<file path="src/rtl/axi_burst_dispatcher.sv">
// ---------------------------------------------------------------------------
// axi_burst_dispatcher
//
// Forwards whole bursts from one of several upstream requesters to a single
// downstream beat channel. An external weighted round-robin arbiter picks the
// requester; the dispatcher commits the grant, then locks onto the winner and
// forwards its beats until the burst length captured at grant is used up.
//
// Ports
//   clk, rst              : single clock, synchronous active-high reset
//   m_valid_i / m_ready_o : per-requester beat handshake
//   m_data_i              : per-requester payload, requester i at [i*P_DATA_W +: P_DATA_W]
//   m_len_i               : per-requester burst length (0 means 1), sampled at grant
//   arb_req_o             : request vector to the arbiter (IDLE only)
//   arb_grant_valid_i     : one-hot (or zero) combinational grant from the arbiter
//   arb_grant_ready_o     : one-cycle commit strobe back to the arbiter
//   arb_num_grant_req_o   : weight consumed by the committed grant
//   s_valid_o, s_data_o, s_id_o, s_last_o, s_ready_i : downstream beat channel
// ---------------------------------------------------------------------------
module axi_burst_dispatcher #(
    parameter int P_REQUESTER_NUM   = 4,
    parameter int P_DATA_W          = 32,
    parameter int P_NUM_GRANT_REQ_W = 3
) (
    input  logic                                     clk,
    input  logic                                     rst,
    input  logic [P_REQUESTER_NUM-1:0]               m_valid_i,
    input  logic [P_REQUESTER_NUM*P_DATA_W-1:0]      m_data_i,
    input  logic [P_REQUESTER_NUM*P_NUM_GRANT_REQ_W-1:0] m_len_i,
    output logic [P_REQUESTER_NUM-1:0]               m_ready_o,
    output logic [P_REQUESTER_NUM-1:0]               arb_req_o,
    output logic [P_NUM_GRANT_REQ_W-1:0]             arb_num_grant_req_o,
    output logic                                     arb_grant_ready_o,
    input  logic [P_REQUESTER_NUM-1:0]               arb_grant_valid_i,
    output logic                                     s_valid_o,
    output logic [P_DATA_W-1:0]                      s_data_o,
    output logic [$clog2(P_REQUESTER_NUM)-1:0]       s_id_o,
    output logic                                     s_last_o,
    input  logic                                     s_ready_i
);

    localparam int ID_W  = $clog2(P_REQUESTER_NUM);
    localparam int LEN_W = P_NUM_GRANT_REQ_W;

    typedef enum logic {
        IDLE  = 1'b0,
        BURST = 1'b1
    } state_t;

    state_t            state_q, state_d;
    logic [ID_W-1:0]   sel_r, sel_d;
    logic [LEN_W-1:0]  beat_cnt_r, beat_cnt_d;

    logic [ID_W-1:0]   grant_idx;
    logic [LEN_W-1:0]  grant_len;
    logic              sel_valid;
    logic [P_DATA_W-1:0] sel_data;

    // Encode the arbiter grant and fetch the granted requester's length.
    // A zero length field still moves one beat.
    always_comb begin
        grant_idx = '0;
        grant_len = '0;
        for (int unsigned i = 0; i < P_REQUESTER_NUM; i++) begin
            if (arb_grant_valid_i[i]) begin
                grant_idx = ID_W'(i);
                grant_len = m_len_i[i*LEN_W +: LEN_W];
            end
        end
        if (grant_len == '0) begin
            grant_len = LEN_W'(1);
        end
    end

    // Mux of the locked requester's valid and payload.
    always_comb begin
        sel_valid = 1'b0;
        sel_data  = '0;
        for (int unsigned i = 0; i < P_REQUESTER_NUM; i++) begin
            if (ID_W'(i) == sel_r) begin
                sel_valid = m_valid_i[i];
                sel_data  = m_data_i[i*P_DATA_W +: P_DATA_W];
            end
        end
    end

    always_ff @(posedge clk) begin
        if (rst) begin
            state_q    <= IDLE;
            sel_r      <= '0;
            beat_cnt_r <= '0;
        end else begin
            state_q    <= state_d;
            sel_r      <= sel_d;
            beat_cnt_r <= beat_cnt_d;
        end
    end

    always_comb begin
        state_d             = state_q;
        sel_d               = sel_r;
        beat_cnt_d          = beat_cnt_r;
        arb_req_o           = '0;
        arb_grant_ready_o   = 1'b0;
        arb_num_grant_req_o = '0;
        m_ready_o           = '0;
        s_valid_o           = 1'b0;
        s_data_o            = '0;
        s_id_o              = '0;
        s_last_o            = 1'b0;

        case (state_q)
            IDLE: begin
                arb_req_o = m_valid_i;
                // The grant is committed regardless of the winner's valid in
                // this cycle; the burst then waits for its beats.
                if (|arb_grant_valid_i) begin
                    arb_grant_ready_o   = 1'b1;
                    arb_num_grant_req_o = grant_len;
                    state_d             = BURST;
                    sel_d               = grant_idx;
                    beat_cnt_d          = grant_len;
                end
            end
            BURST: begin
                s_valid_o = sel_valid;
                s_last_o  = (beat_cnt_r == LEN_W'(1));
                if (sel_valid) begin
                    s_data_o = sel_data;
                    s_id_o   = sel_r;
                end
                for (int unsigned i = 0; i < P_REQUESTER_NUM; i++) begin
                    m_ready_o[i] = s_ready_i && (ID_W'(i) == sel_r);
                end
                if (sel_valid && s_ready_i) begin
                    beat_cnt_d = beat_cnt_r - LEN_W'(1);
                    if (beat_cnt_r == LEN_W'(1)) begin
                        state_d = IDLE;
                    end
                end
            end
            default: begin
                state_d = IDLE;
            end
        endcase
    end

endmodule

</file>
<file path="config.mk">
export PLATFORM = asap7
export DESIGN_NAME = axi_burst_dispatcher
export DESIGN_NICKNAME = d
export VERILOG_FILES = /design/src/rtl/axi_burst_dispatcher.sv
export SDC_FILE = /design/constraint.sdc
export NUM_CORES = 1
export LEC_CHECK = 0
export BUFFER_PORTS_ARGS = -buffer_cell BUFx3_ASAP7_75t_R
export CORE_MARGIN = 1
export CORE_UTILIZATION = 40
export CORNER = WC
export CTS_CLUSTER_SIZE = 28
export DETAILED_ROUTE_END_ITERATION = 10
export HOLD_SLACK_MARGIN = 2.0
export PLACE_DENSITY = 0.83
export SETUP_SLACK_MARGIN = 5.0
export SLEW_MARGIN = 0
export SYNTH_ARGS = -nofsm -noshare
export SYNTH_HDL_FRONTEND = slang
export SYNTH_SLANG_ARGS = --single-unit
</file>
<file path="constraint.sdc">
# times in ps, capacitances in fF
create_clock -name clk -period 420 [get_ports clk]
set_input_delay 21 -clock clk [delete_from_list [all_inputs] [get_ports clk]]
set_output_delay 21 -clock clk [all_outputs]
set_load 1 [all_outputs]
</file>
==> flow_metrics.env, run 1 <==
export IMPL_die_width_um=11.0
export IMPL_p_int_mw=0.104
export IMPL_worst_pin_slew_ps=158
export IMPL_rr_endpoint="beat_cnt_r[2]"
export IMPL_drc=0
export IMPL_timing_rr_start="state_q"
export IMPL_fp_row_count=33
export IMPL_cp_end_kind="output pin"
export IMPL_hold_path_cell_count=4
export IMPL_synth_seq_area_share_pct=5.36
export IMPL_rsz0062_at_grt="true"
export IMPL_wl_per_cell_um=2.04
export IMPL_fmax_ghz=2.24
export IMPL_syn_area_um2=32.7
export IMPL_initial_core_util_pct=40.9
export IMPL_clockRootBuffer="BUFx2"
export IMPL_ys_ff_latch=6
export IMPL_routed_wl_um=1160
export IMPL_grt_usage_pct=11.1
export IMPL_drtPass1Iterations=4
export IMPL_path_class="reg2out"
export IMPL_nNetsFinal=656
export IMPL_setup_viol=33
export IMPL_violations="setup timing"
export IMPL_crit_chain="BUFx6f, AND2x4, AO211x2, AND3x4, OA211x2, BUFx3"
export IMPL_final_common_cell="BUFx3"
export IMPL_htree_levels=1
export IMPL_drive_above_1_share_pct=76.2
export IMPL_fin_ws_ps=-25.5
export IMPL_netlist_cell_type_count=26
export IMPL_cts_sinks=6
export IMPL_worstPathMaxFanout=9
export IMPL_path_clk_slew_ps=24
export IMPL_fin_tns_setup_ps=-693
export IMPL_pin_count=199
export IMPL_drv_slew=0
export IMPL_cap_violations=0
export IMPL_avgSynthCellArea_um2=0.0958
export IMPL_place_inst=554
export IMPL_holdCritPathClass="in2reg"
export IMPL_critPathSlowestCell="DFFHQNx2"
export IMPL_slew_limit_headroom_pct=50.5
export IMPL_cp_start_kind="register"
export IMPL_leakagePower_nw=735
export IMPL_ff2ff_path_depth=5
export IMPL_syn2layout_area_growth_pct=53.6
export IMPL_outcome="finished, violations left"
export IMPL_grt_pass1_vias=3696
export IMPL_p_clk_share_pct=8.3
export IMPL_swShare_pct=33.8
export IMPL_most_common_layout_cells="199 x BUFx3, 74 x AO21x1, 72 x AND2x2"
export IMPL_cpPeakStageDelay_ps=92
export IMPL_gp_congestion=0.560
export IMPL_design_die_area_um2=122
export IMPL_hold_viol_final=0
export IMPL_power_density_mw_per_mm2=3140
export IMPL_cp_data_required_time_ps=399
export IMPL_netlist_area_leader_share_pct=19.8
export IMPL_ir_drop_mv=0.899
export IMPL_num_vias=3792
export IMPL_yosys_area_top_type="AND2x2"
export IMPL_dpl_hpwl_um=891
export IMPL_switchingPower_mw=0.0532
export IMPL_fin_worst_skew_ps=3.36
export IMPL_combPwrFrac_pct=79.7
export IMPL_fin_crit_sh_pct=106
export IMPL_die_y_um=11.0
export IMPL_hold_start="m_len_i[10]"
export IMPL_layout_min_cycle_time_ps=446
export IMPL_seqPwrFrac_pct=11.9
export IMPL_grt_pass1_wl_um=1760
export IMPL_grt_overflow_total=0
export IMPL_synth_cells=341
export IMPL_drt_iter0_drc=118
export IMPL_drtAntennaViolNets=0
export IMPL_min_to="beat_cnt_r[0]"
export IMPL_yosysWarnings=1
export IMPL_synthTopCellsByArea="AND2x2 20%, AO21x1 20%, OA211x2 12%"
export IMPL_synth_nets=492
export IMPL_cts_path_max_buffers=2
export IMPL_final_cells=570
export IMPL_cts_tree="built"
export IMPL_numCtsBuffers=3
export IMPL_r2r_slack_ps=43
export IMPL_post_route_util_pct=62.8
export IMPL_vias_per_cell=6.65
export IMPL_grt_max_degree=47
export IMPL_critical_path_arrival_ps=425
export IMPL_core_um2=79.9
export IMPL_io_buffers=198
export IMPL_n_antenna_cell=0
export IMPL_clk_latency_ps=56
==> repair_timing <==
item,4_1_cts,5_1_grt
endpoints found under the setup margin,33,34
setup buffers,3,1
hold buffers,1,1
pin swaps,7,12
cloned,6,0
resized for setup,15,3
hold endpoints to repair,2,1
==> cells in the mapped netlist (all sizes together) <==
cell    count
NOR2        6
OR3         4
AND3       10
OR4         1
OA21       11
DFFHQN      6
AO211       2
OR5         1
AOI22       1
OA31        2
OR2        33
BUF        60
INV        12
OA211      34
AOI21       1
AO32        1
OAI22       3
NAND2       3
AO21       74
AND2       74
AOI211      2
==> kinds of logic (layout without fill, tap and decap cells) <==
group	after synthesis	in the layout	share of synthesized area [%]
flops	6	6	5.36
compound gates	131	131	41.7
buf+inv	72	231	17.1
simple gates	132	136	35.8
==> through the flow <==
stage / worst slack (ps) / hold WS (ps) / power (mW) / area [um2]
3_3_place_gp: 29.8 / 43.8 / 0.135 / 47.8
3_5_place_dp: 26.3 / 44.4 / 0.136 / 47.8
2_1_floorplan: 31.5 / 13.4 / 0.102 / 32.7
6_report: -25.5 / 12.7 / 0.157 / 50.2
5_1_grt: -36.9 / 9.73 / 0.164 / 50.2
4_1_cts: -22.2 / 2.93 / 0.156 / 49.8
==> area by class of cell <==
type,count,area [um2]
fillers,475,29.7
flip-flops and latches,6,1.78
repair buffers,215,19.5
multi-input cells,267,26.1
well taps,66,1.92
clock buffers,4,0.292
inverters,12,0.583
==> registers in the layout (all words and copies together) (netlist names) <==
register,cells
sel_r,2
beat_cnt_r,3
state_q,1
==> power groups by stage <==
stage | clock network (mW) | logic [mW] | registers [mW]
after global placement | 0 | 0.116 | 0.0193
after floorplan | 0 | 0.0849 | 0.0175
after detailed placement | 0 | 0.117 | 0.0194
after global routing | 0.0142 | 0.131 | 0.0189
after CTS | 0.0133 | 0.124 | 0.0187
final | 0.0131 | 0.126 | 0.0188
==> routing by layer <==
metal	up-vias	GRT usage (%)	routed length [um]	share of wire, %
M1	1480	-	-	-
M2	1837	22.8	384	33
M3	362	20.4	492	42
M7	-	0	0	0
M5	2	6.11	108	9.3
M4	109	5.35	178	15
M6	2	0	0	0
==> critical path: cells and delay by family, from the launching register on <==
| family | cells | cell delay (ps) |
|---|---|---|
| AO/OA/AOI/OAI | 2 | 112 |
| AND/OR/NAND/NOR | 2 | 91 |
| flip-flops | 1 | 92 |
| buffers and inverters | 2 | 73 |
==> worst max path at each step <==
stage / slack [ps] / endpoint / startpoint
floorplan: 32 / s_data_o[11] / sel_r[1]
global route: -37 / s_data_o[29] / sel_r[1]
CTS: -22 / s_data_o[30] / sel_r[1]
detailed placement: 26 / s_data_o[27] / sel_r[1]
global placement: 30 / s_data_o[20] / sel_r[1]
finish: -26 / s_data_o[17] / sel_r[1]
(Power assumes the default switching activity.)
==> run 2: changes to the inputs <==
--- a/config.mk
+++ b/config.mk
@@ -6,6 +6,7 @@
 export NUM_CORES = 1
 export LEC_CHECK = 0
 export BUFFER_PORTS_ARGS = -buffer_cell BUFx3_ASAP7_75t_R
+export CAP_MARGIN = 10
 export CORE_MARGIN = 1
 export CORE_UTILIZATION = 40
 export CORNER = WC
@@ -18,3 +19,4 @@
 export SYNTH_ARGS = -nofsm -noshare
 export SYNTH_HDL_FRONTEND = slang
 export SYNTH_SLANG_ARGS = --single-unit
+export TNS_END_PERCENT = 50
==> run 2 against run 1 <==
The run still ends with setup timing unresolved. Via count up 0.53%. Largest power group unchanged. Sequential power about the same. Count of clock-buffer cells in the layout unchanged. Power about the same. Flip-flop and latch count unchanged. Non-clock buffer count unchanged.
==> flow_metrics.env, run 2 (same netlist as run 1, synthesis figures left out) <==
export IMPL_outcome="finished, violations left"
export IMPL_violations="setup timing"
export IMPL_cp_start_kind="register"
export IMPL_die_y_um=11.0
export IMPL_r2r_slack_ps=44
export IMPL_grt_usage_pct=11.1
export IMPL_fin_worst_skew_ps=3.23
export IMPL_holdWs_ps=12.4
export IMPL_top_register="beat_cnt_r"
export IMPL_most_common_layout_cells="199 x BUFx3, 74 x AO21x1, 72 x AND2x2"
export IMPL_fin_crit_sh_pct=106
export IMPL_fp_row_count=33
export IMPL_rsz0062_at_grt="true"
export IMPL_final_common_cell="BUFx3"
export IMPL_place_inst=554
export IMPL_min_to="beat_cnt_r[0]"
export IMPL_setup_viol=33
export IMPL_holdCritPathClass="in2reg"
export IMPL_grt_pass1_wl_um=1760
export IMPL_critical_path_arrival_ps=424
export IMPL_grt_util_m2_pct=23.1
export IMPL_routed_wl_um=1170
export IMPL_design_die_area_um2=122
export IMPL_die_width_um=11.0
export IMPL_gp_congestion=0.560
export IMPL_cts_tree="built"
export IMPL_core_um2=79.9
export IMPL_pin_count=199
export IMPL_drtAntennaViolNets=0
export IMPL_grt_pass1_vias=3692
export IMPL_timing_rr_start="sel_r[1]"
export IMPL_ff2ff_path_depth=7
export IMPL_path_class="reg2out"
export IMPL_leakagePower_nw=733
export IMPL_cts_sinks=6
export IMPL_hold_path_cell_count=4
export IMPL_nNetsFinal=656
export IMPL_num_vias=3812
export IMPL_grt_max_degree=47
export IMPL_use_m3_pct=20.3
export IMPL_numCtsBuffers=3
export IMPL_cpPeakStageDelay_ps=92
export IMPL_vias_per_cell=6.69
export IMPL_cap_violations=0
export IMPL_drtPass1Iterations=4
export IMPL_power_density_mw_per_mm2=3140
export IMPL_rr_endpoint="beat_cnt_r[1]"
export IMPL_ir_drop_mv=0.899
export IMPL_n_antenna_cell=0
export IMPL_cp_end_kind="output pin"
export IMPL_drv_slew=0
export IMPL_cp_data_required_time_ps=399
export IMPL_path_clk_slew_ps=24
export IMPL_clockRootBuffer="BUFx2"
export IMPL_drive_above_1_share_pct=76.2
export IMPL_initial_core_util_pct=40.9
export IMPL_wl_per_cell_um=2.05
export IMPL_fmax_ghz=2.25
export IMPL_crit_chain="BUFx6f, AND2x4, AO211x2, AND3x4, OA211x2, BUFx3"
export IMPL_syn2layout_area_growth_pct=53.5
export IMPL_final_cells=570
export IMPL_top_regs="beat_cnt_r (3), sel_r (2), state_q (1)"
export IMPL_clk_latency_ps=56
export IMPL_htree_levels=1
export IMPL_top_usage_layer="M2"
export IMPL_hold_viol_final=0
export IMPL_grtUsagem4_pct=5.12
export IMPL_drc=0
export IMPL_grt_overflow_total=0
export IMPL_place_area_um2=47.8
export IMPL_dpl_hpwl_um=891
export IMPL_worst_pin_slew_ps=158
export IMPL_finish_instance_area_um2=50.1
export IMPL_worstPathMaxFanout=8
export IMPL_hold_start="m_len_i[10]"
export IMPL_fin_ws_ps=-24.7
export IMPL_largest_reg_flops=3
export IMPL_layout_min_cycle_time_ps=445
export IMPL_cts_path_max_buffers=2
export IMPL_drt_iter0_drc=115
export IMPL_io_buffers=198
export IMPL_slew_limit_headroom_pct=50.8
export IMPL_critPathSlowestCell="DFFHQNx2"
==> run 2: changes by cell type in the layout (fill, tap and decap cells not counted) <==
| cell | change |
|---|---|
| BUFx4f | +1 |
| BUFx6f | -1 |
==> run 2: stage by stage <==
| stage | setup slack (ps) | util [%] | setup TNS [ps] | total power [mW] |
|---|---|---|---|---|
| after floorplan | 31.5 | - | 0 | 0.102 |
| after global placement | 29.8 | 59.8 | 0 | 0.135 |
| after detailed placement | 26.3 | 59.8 | 0 | 0.136 |
| after CTS | -22.2 | 62.3 | -583 | 0.156 |
| after global routing | -36.1 | 62.8 | -1042 | 0.164 |
| final | -24.7 | 62.8 | -655 | 0.157 |
==> run 2: what timing repair did <==
action | 4_1_cts | 5_1_grt
setup endpoints to repair | 33 | 34
hold buffers | 1 | 1
pin swaps | 11 | 15
endpoints found under the hold margin | 2 | 1
gates resized for setup | 15 | 2
gates cloned | 6 | 0
setup buffers | 3 | 1
==> run 2: where the power goes <==
part	switching, mW	internal, mW	leakage, nW
Combinational	0.0449	0.0799	711
Sequential	0.00264	0.0161	18.5
Clock	0.00578	0.00744	3.77
Total	0.0533	0.103	733
==> run 2: worst max-delay path: cells and delay by family, from the launching register on <==
family                 cells  cell delay, ps
and+or+nand+nor            2              92
buffers and inverters      2              72
DFF                        1              92
AOI/OAI and AO/OA          2             109
==> run 2: worst max-delay path by stage <==
stage,start,end
after CTS,sel_r[1],s_data_o[30]
after global routing,sel_r[1],s_data_o[30]
final,sel_r[1],s_data_o[30]
after floorplan,sel_r[1],s_data_o[11]
after detailed placement,sel_r[1],s_data_o[27]
after global placement,sel_r[1],s_data_o[20]
==> run 2: area by class of cell <==
class,instances,area [um2]
multi-input cells,267,26.1
clock buffers,4,0.292
fillers,474,29.7
inverters,12,0.583
well taps,66,1.92
repair buffers,215,19.5
flip-flops and latches,6,1.78
==> run 2: metal layers <==
layer | wire length (um) | up-vias
M1 | - | 1480
M2 | 394 | 1883
M6 | 0 | 0
M7 | 0 | -
M4 | 166 | 114
M5 | 109 | 0
M3 | 496 | 335
==> run 3: changes to the inputs <==
--- a/config.mk
+++ b/config.mk
@@ -5,15 +5,16 @@
 export SDC_FILE = /design/constraint.sdc
 export NUM_CORES = 1
 export LEC_CHECK = 0
-export BUFFER_PORTS_ARGS = -buffer_cell BUFx3_ASAP7_75t_R
 export CAP_MARGIN = 10
 export CORE_MARGIN = 1
-export CORE_UTILIZATION = 40
+export CORE_UTILIZATION = 52
 export CORNER = WC
+export CTS_CLUSTER_DIAMETER = 50
 export CTS_CLUSTER_SIZE = 28
 export DETAILED_ROUTE_END_ITERATION = 10
+export DONT_BUFFER_PORTS = 1
 export HOLD_SLACK_MARGIN = 2.0
-export PLACE_DENSITY = 0.83
+export PLACE_DENSITY = 0.74
 export SETUP_SLACK_MARGIN = 5.0
 export SLEW_MARGIN = 0
 export SYNTH_ARGS = -nofsm -noshare
==> run 3 against run 2 <==
The flow now finishes without violations. Routed wire length fell by 24%. Critical path depth fell by 1. Critical endpoint is now s_data_o[12]. Worst hold slack improved by 2.5 ps. Largest cell class unchanged. Highest routed layer unchanged. Cell count fell by 36%. Register-to-register slack got worse by 21 ps. Sequential power barely moved.
==> flow_metrics.env, run 3 (same netlist as run 1, synthesis figures left out) <==
export IMPL_grt_usage_pct=10.3
export IMPL_fin_ws_ps=7.17
export IMPL_fmax_ghz=2.42
export IMPL_place_ws_ps=49.8
export IMPL_fp_row_count=29
export IMPL_clk_latency_ps=53
export IMPL_cap_violations=0
export IMPL_hold_start="rst"
export IMPL_cts_tree="built"
export IMPL_hold_path_cell_count=3
export IMPL_slew_limit_headroom_pct=50.8
export IMPL_r2r_slack_ps=23
export IMPL_htree_levels=1
export IMPL_path_class="reg2out"
export IMPL_clockRootBuffer="BUFx2"
export IMPL_timing_rr_start="sel_r[1]"
export IMPL_combPwrFrac_pct=74.3
export IMPL_grt_overflow_total=0
export IMPL_worstPathMaxFanout=8
export IMPL_finish_instance_area_um2=32.2
export IMPL_final_seq_area_um2=1.78
export IMPL_nNetsFinal=459
export IMPL_holdCritPathClass="in2reg"
export IMPL_cts_path_max_buffers=2
export IMPL_rsz0062_at_grt="true"
export IMPL_die_width_um=9.93
export IMPL_drc=0
export IMPL_total_power_mw=0.113
export IMPL_leakagePower_nw=390
export IMPL_die_y_um=9.93
export IMPL_min_to="sel_r[1]"
export IMPL_ff2ff_path_depth=7
export IMPL_top_register="beat_cnt_r"
export IMPL_drtPass1Iterations=4
export IMPL_hold_viol_final=0
export IMPL_routed_wl_um=885
export IMPL_largest_reg_flops=3
export IMPL_grt_max_degree=39
export IMPL_setup_viol=0
export IMPL_p_clk_share_pct=9.1
export IMPL_fillCellCount=337
export IMPL_cp_start_kind="register"
export IMPL_syn2layout_area_growth_pct=-1.43
export IMPL_most_common_layout_cells="74 x AO21x1, 72 x AND2x2, 34 x OA211x2"
export IMPL_worst_pin_slew_ps=158
export IMPL_critPathSlowestCell="DFFHQNx2"
export IMPL_pin_count=199
export IMPL_switchingPower_mw=0.0424
export IMPL_seqPwrFrac_pct=16.6
export IMPL_critical_path_arrival_ps=392
export IMPL_drtAntennaViolNets=0
export IMPL_rr_endpoint="beat_cnt_r[0]"
export IMPL_dpl_hpwl_um=694
export IMPL_place_area_um2=30.2
export IMPL_io_buffers=0
export IMPL_gp_congestion=0.588
export IMPL_post_route_util_pct=52.1
export IMPL_cp_data_required_time_ps=399
export IMPL_vias_per_cell=7.82
export IMPL_grt_pass1_wl_um=1320
export IMPL_drv_slew=0
export IMPL_outcome="complete, no violations"
export IMPL_fin_crit_sh_pct=98.3
export IMPL_cp_end_kind="output pin"
export IMPL_cpPeakStageDelay_ps=95
export IMPL_fin_worst_skew_ps=2.65
export IMPL_wl_per_cell_um=2.43
export IMPL_ir_drop_mv=0.862
export IMPL_grt_pass1_vias=2882
export IMPL_layout_min_cycle_time_ps=413
export IMPL_drt_iter0_drc=104
export IMPL_final_common_cell="AO21x1"
export IMPL_p_int_mw=0.0702
export IMPL_multi_input_area_um2=26.2
export IMPL_power_density_mw_per_mm2=3510
export IMPL_cts_sinks=6
export IMPL_path_clk_slew_ps=18
export IMPL_top_regs="beat_cnt_r (3), sel_r (2), state_q (1)"
export IMPL_initial_core_util_pct=52.9
export IMPL_numCtsBuffers=3
export IMPL_core_um2=61.7
export IMPL_swShare_pct=37.5
export IMPL_crit_chain="BUFx6f, AND2x4, AO211x2, AND3x4, OA211x2"
export IMPL_n_antenna_cell=0
export IMPL_design_die_area_um2=98.5
export IMPL_drive_above_1_share_pct=60.8
export IMPL_num_vias=2848
==> run 3: cell types whose count changed in the layout (fill, tap and decap cells not counted) <==
| cell | delta |
|---|---|
| AND3x2 | +1 |
| BUFx12f | -3 |
| BUFx3 | -197 |
| BUFx4f | -2 |
| BUFx6f | +3 |
==> run 3: what timing repair did <==
item | CTS | global route
hold buffers | 3 | 0
hold endpoints to repair | 4 | 0
setup buffers | 4 | 0
cloned | 5 | 0
pin swaps | 4 | 3
resized for setup | 16 | 2
setup endpoints to repair | 32 | 32
==> run 3: area by class of cell <==
type	instances	area share [%]
Clock buffer	3	0.679
Inverter	12	1.81
Multi-Input combinational cell	268	81.3
Sequential cell	6	5.53
Tap cell	58	5.25
Timing Repair Buffer	17	5.43
==> run 3: power groups by stage <==
stage	Combinational (mW)	Sequential [mW]	Clock, mW
4_1_cts	0.0842	0.0188	0.0105
3_3_place_gp	0.0761	0.0192	0
5_1_grt	0.0881	0.0190	0.0112
2_1_floorplan	0.0849	0.0175	0
6_report	0.0839	0.0188	0.0103
3_5_place_dp	0.0768	0.0194	0
==> run 3: critical path, delay by kind of cell, from the launching register on <==
| family | cells | cell delay, ps |
|---|---|---|
| DFF | 1 | 95 |
| AOI/OAI and AO/OA | 2 | 114 |
| and+or+nand+nor | 2 | 89 |
| buffers and inverters | 1 | 39 |
==> run 3: worst max path at each step <==
stage,start,to,slack [ps],depth (start not counted)
6_report,sel_r[1],s_data_o[12],7,5
3_3_place_gp,sel_r[1],s_data_o[24],51,5
3_5_place_dp,sel_r[1],s_data_o[24],50,5
5_1_grt,sel_r[1],s_data_o[2],-9,5
2_1_floorplan,sel_r[1],s_data_o[11],32,6
4_1_cts,sel_r[1],s_data_o[2],3,5
==> run 3: routing by layer <==
metal / vias up / routed length [um] / global-route usage, %
M4: 117 / 171 / 6.78
M2: 1348 / 251 / 19.4
M6: 0 / 0 / 0
M7: - / 0 / 0
M5: 0 / 99 / 6.21
M3: 296 / 362 / 18.6
M1: 1087 / - / -
==> run 3: stage by stage <==
step                      instances  hold WS [ps]  setup TNS, ps
after floorplan                 341          13.4              0
after global placement          349          14.7              0
after detailed placement        349          15.1              0
after CTS                       364          13.0              0
after global routing            364          12.6           -111
final                           364          14.9              0
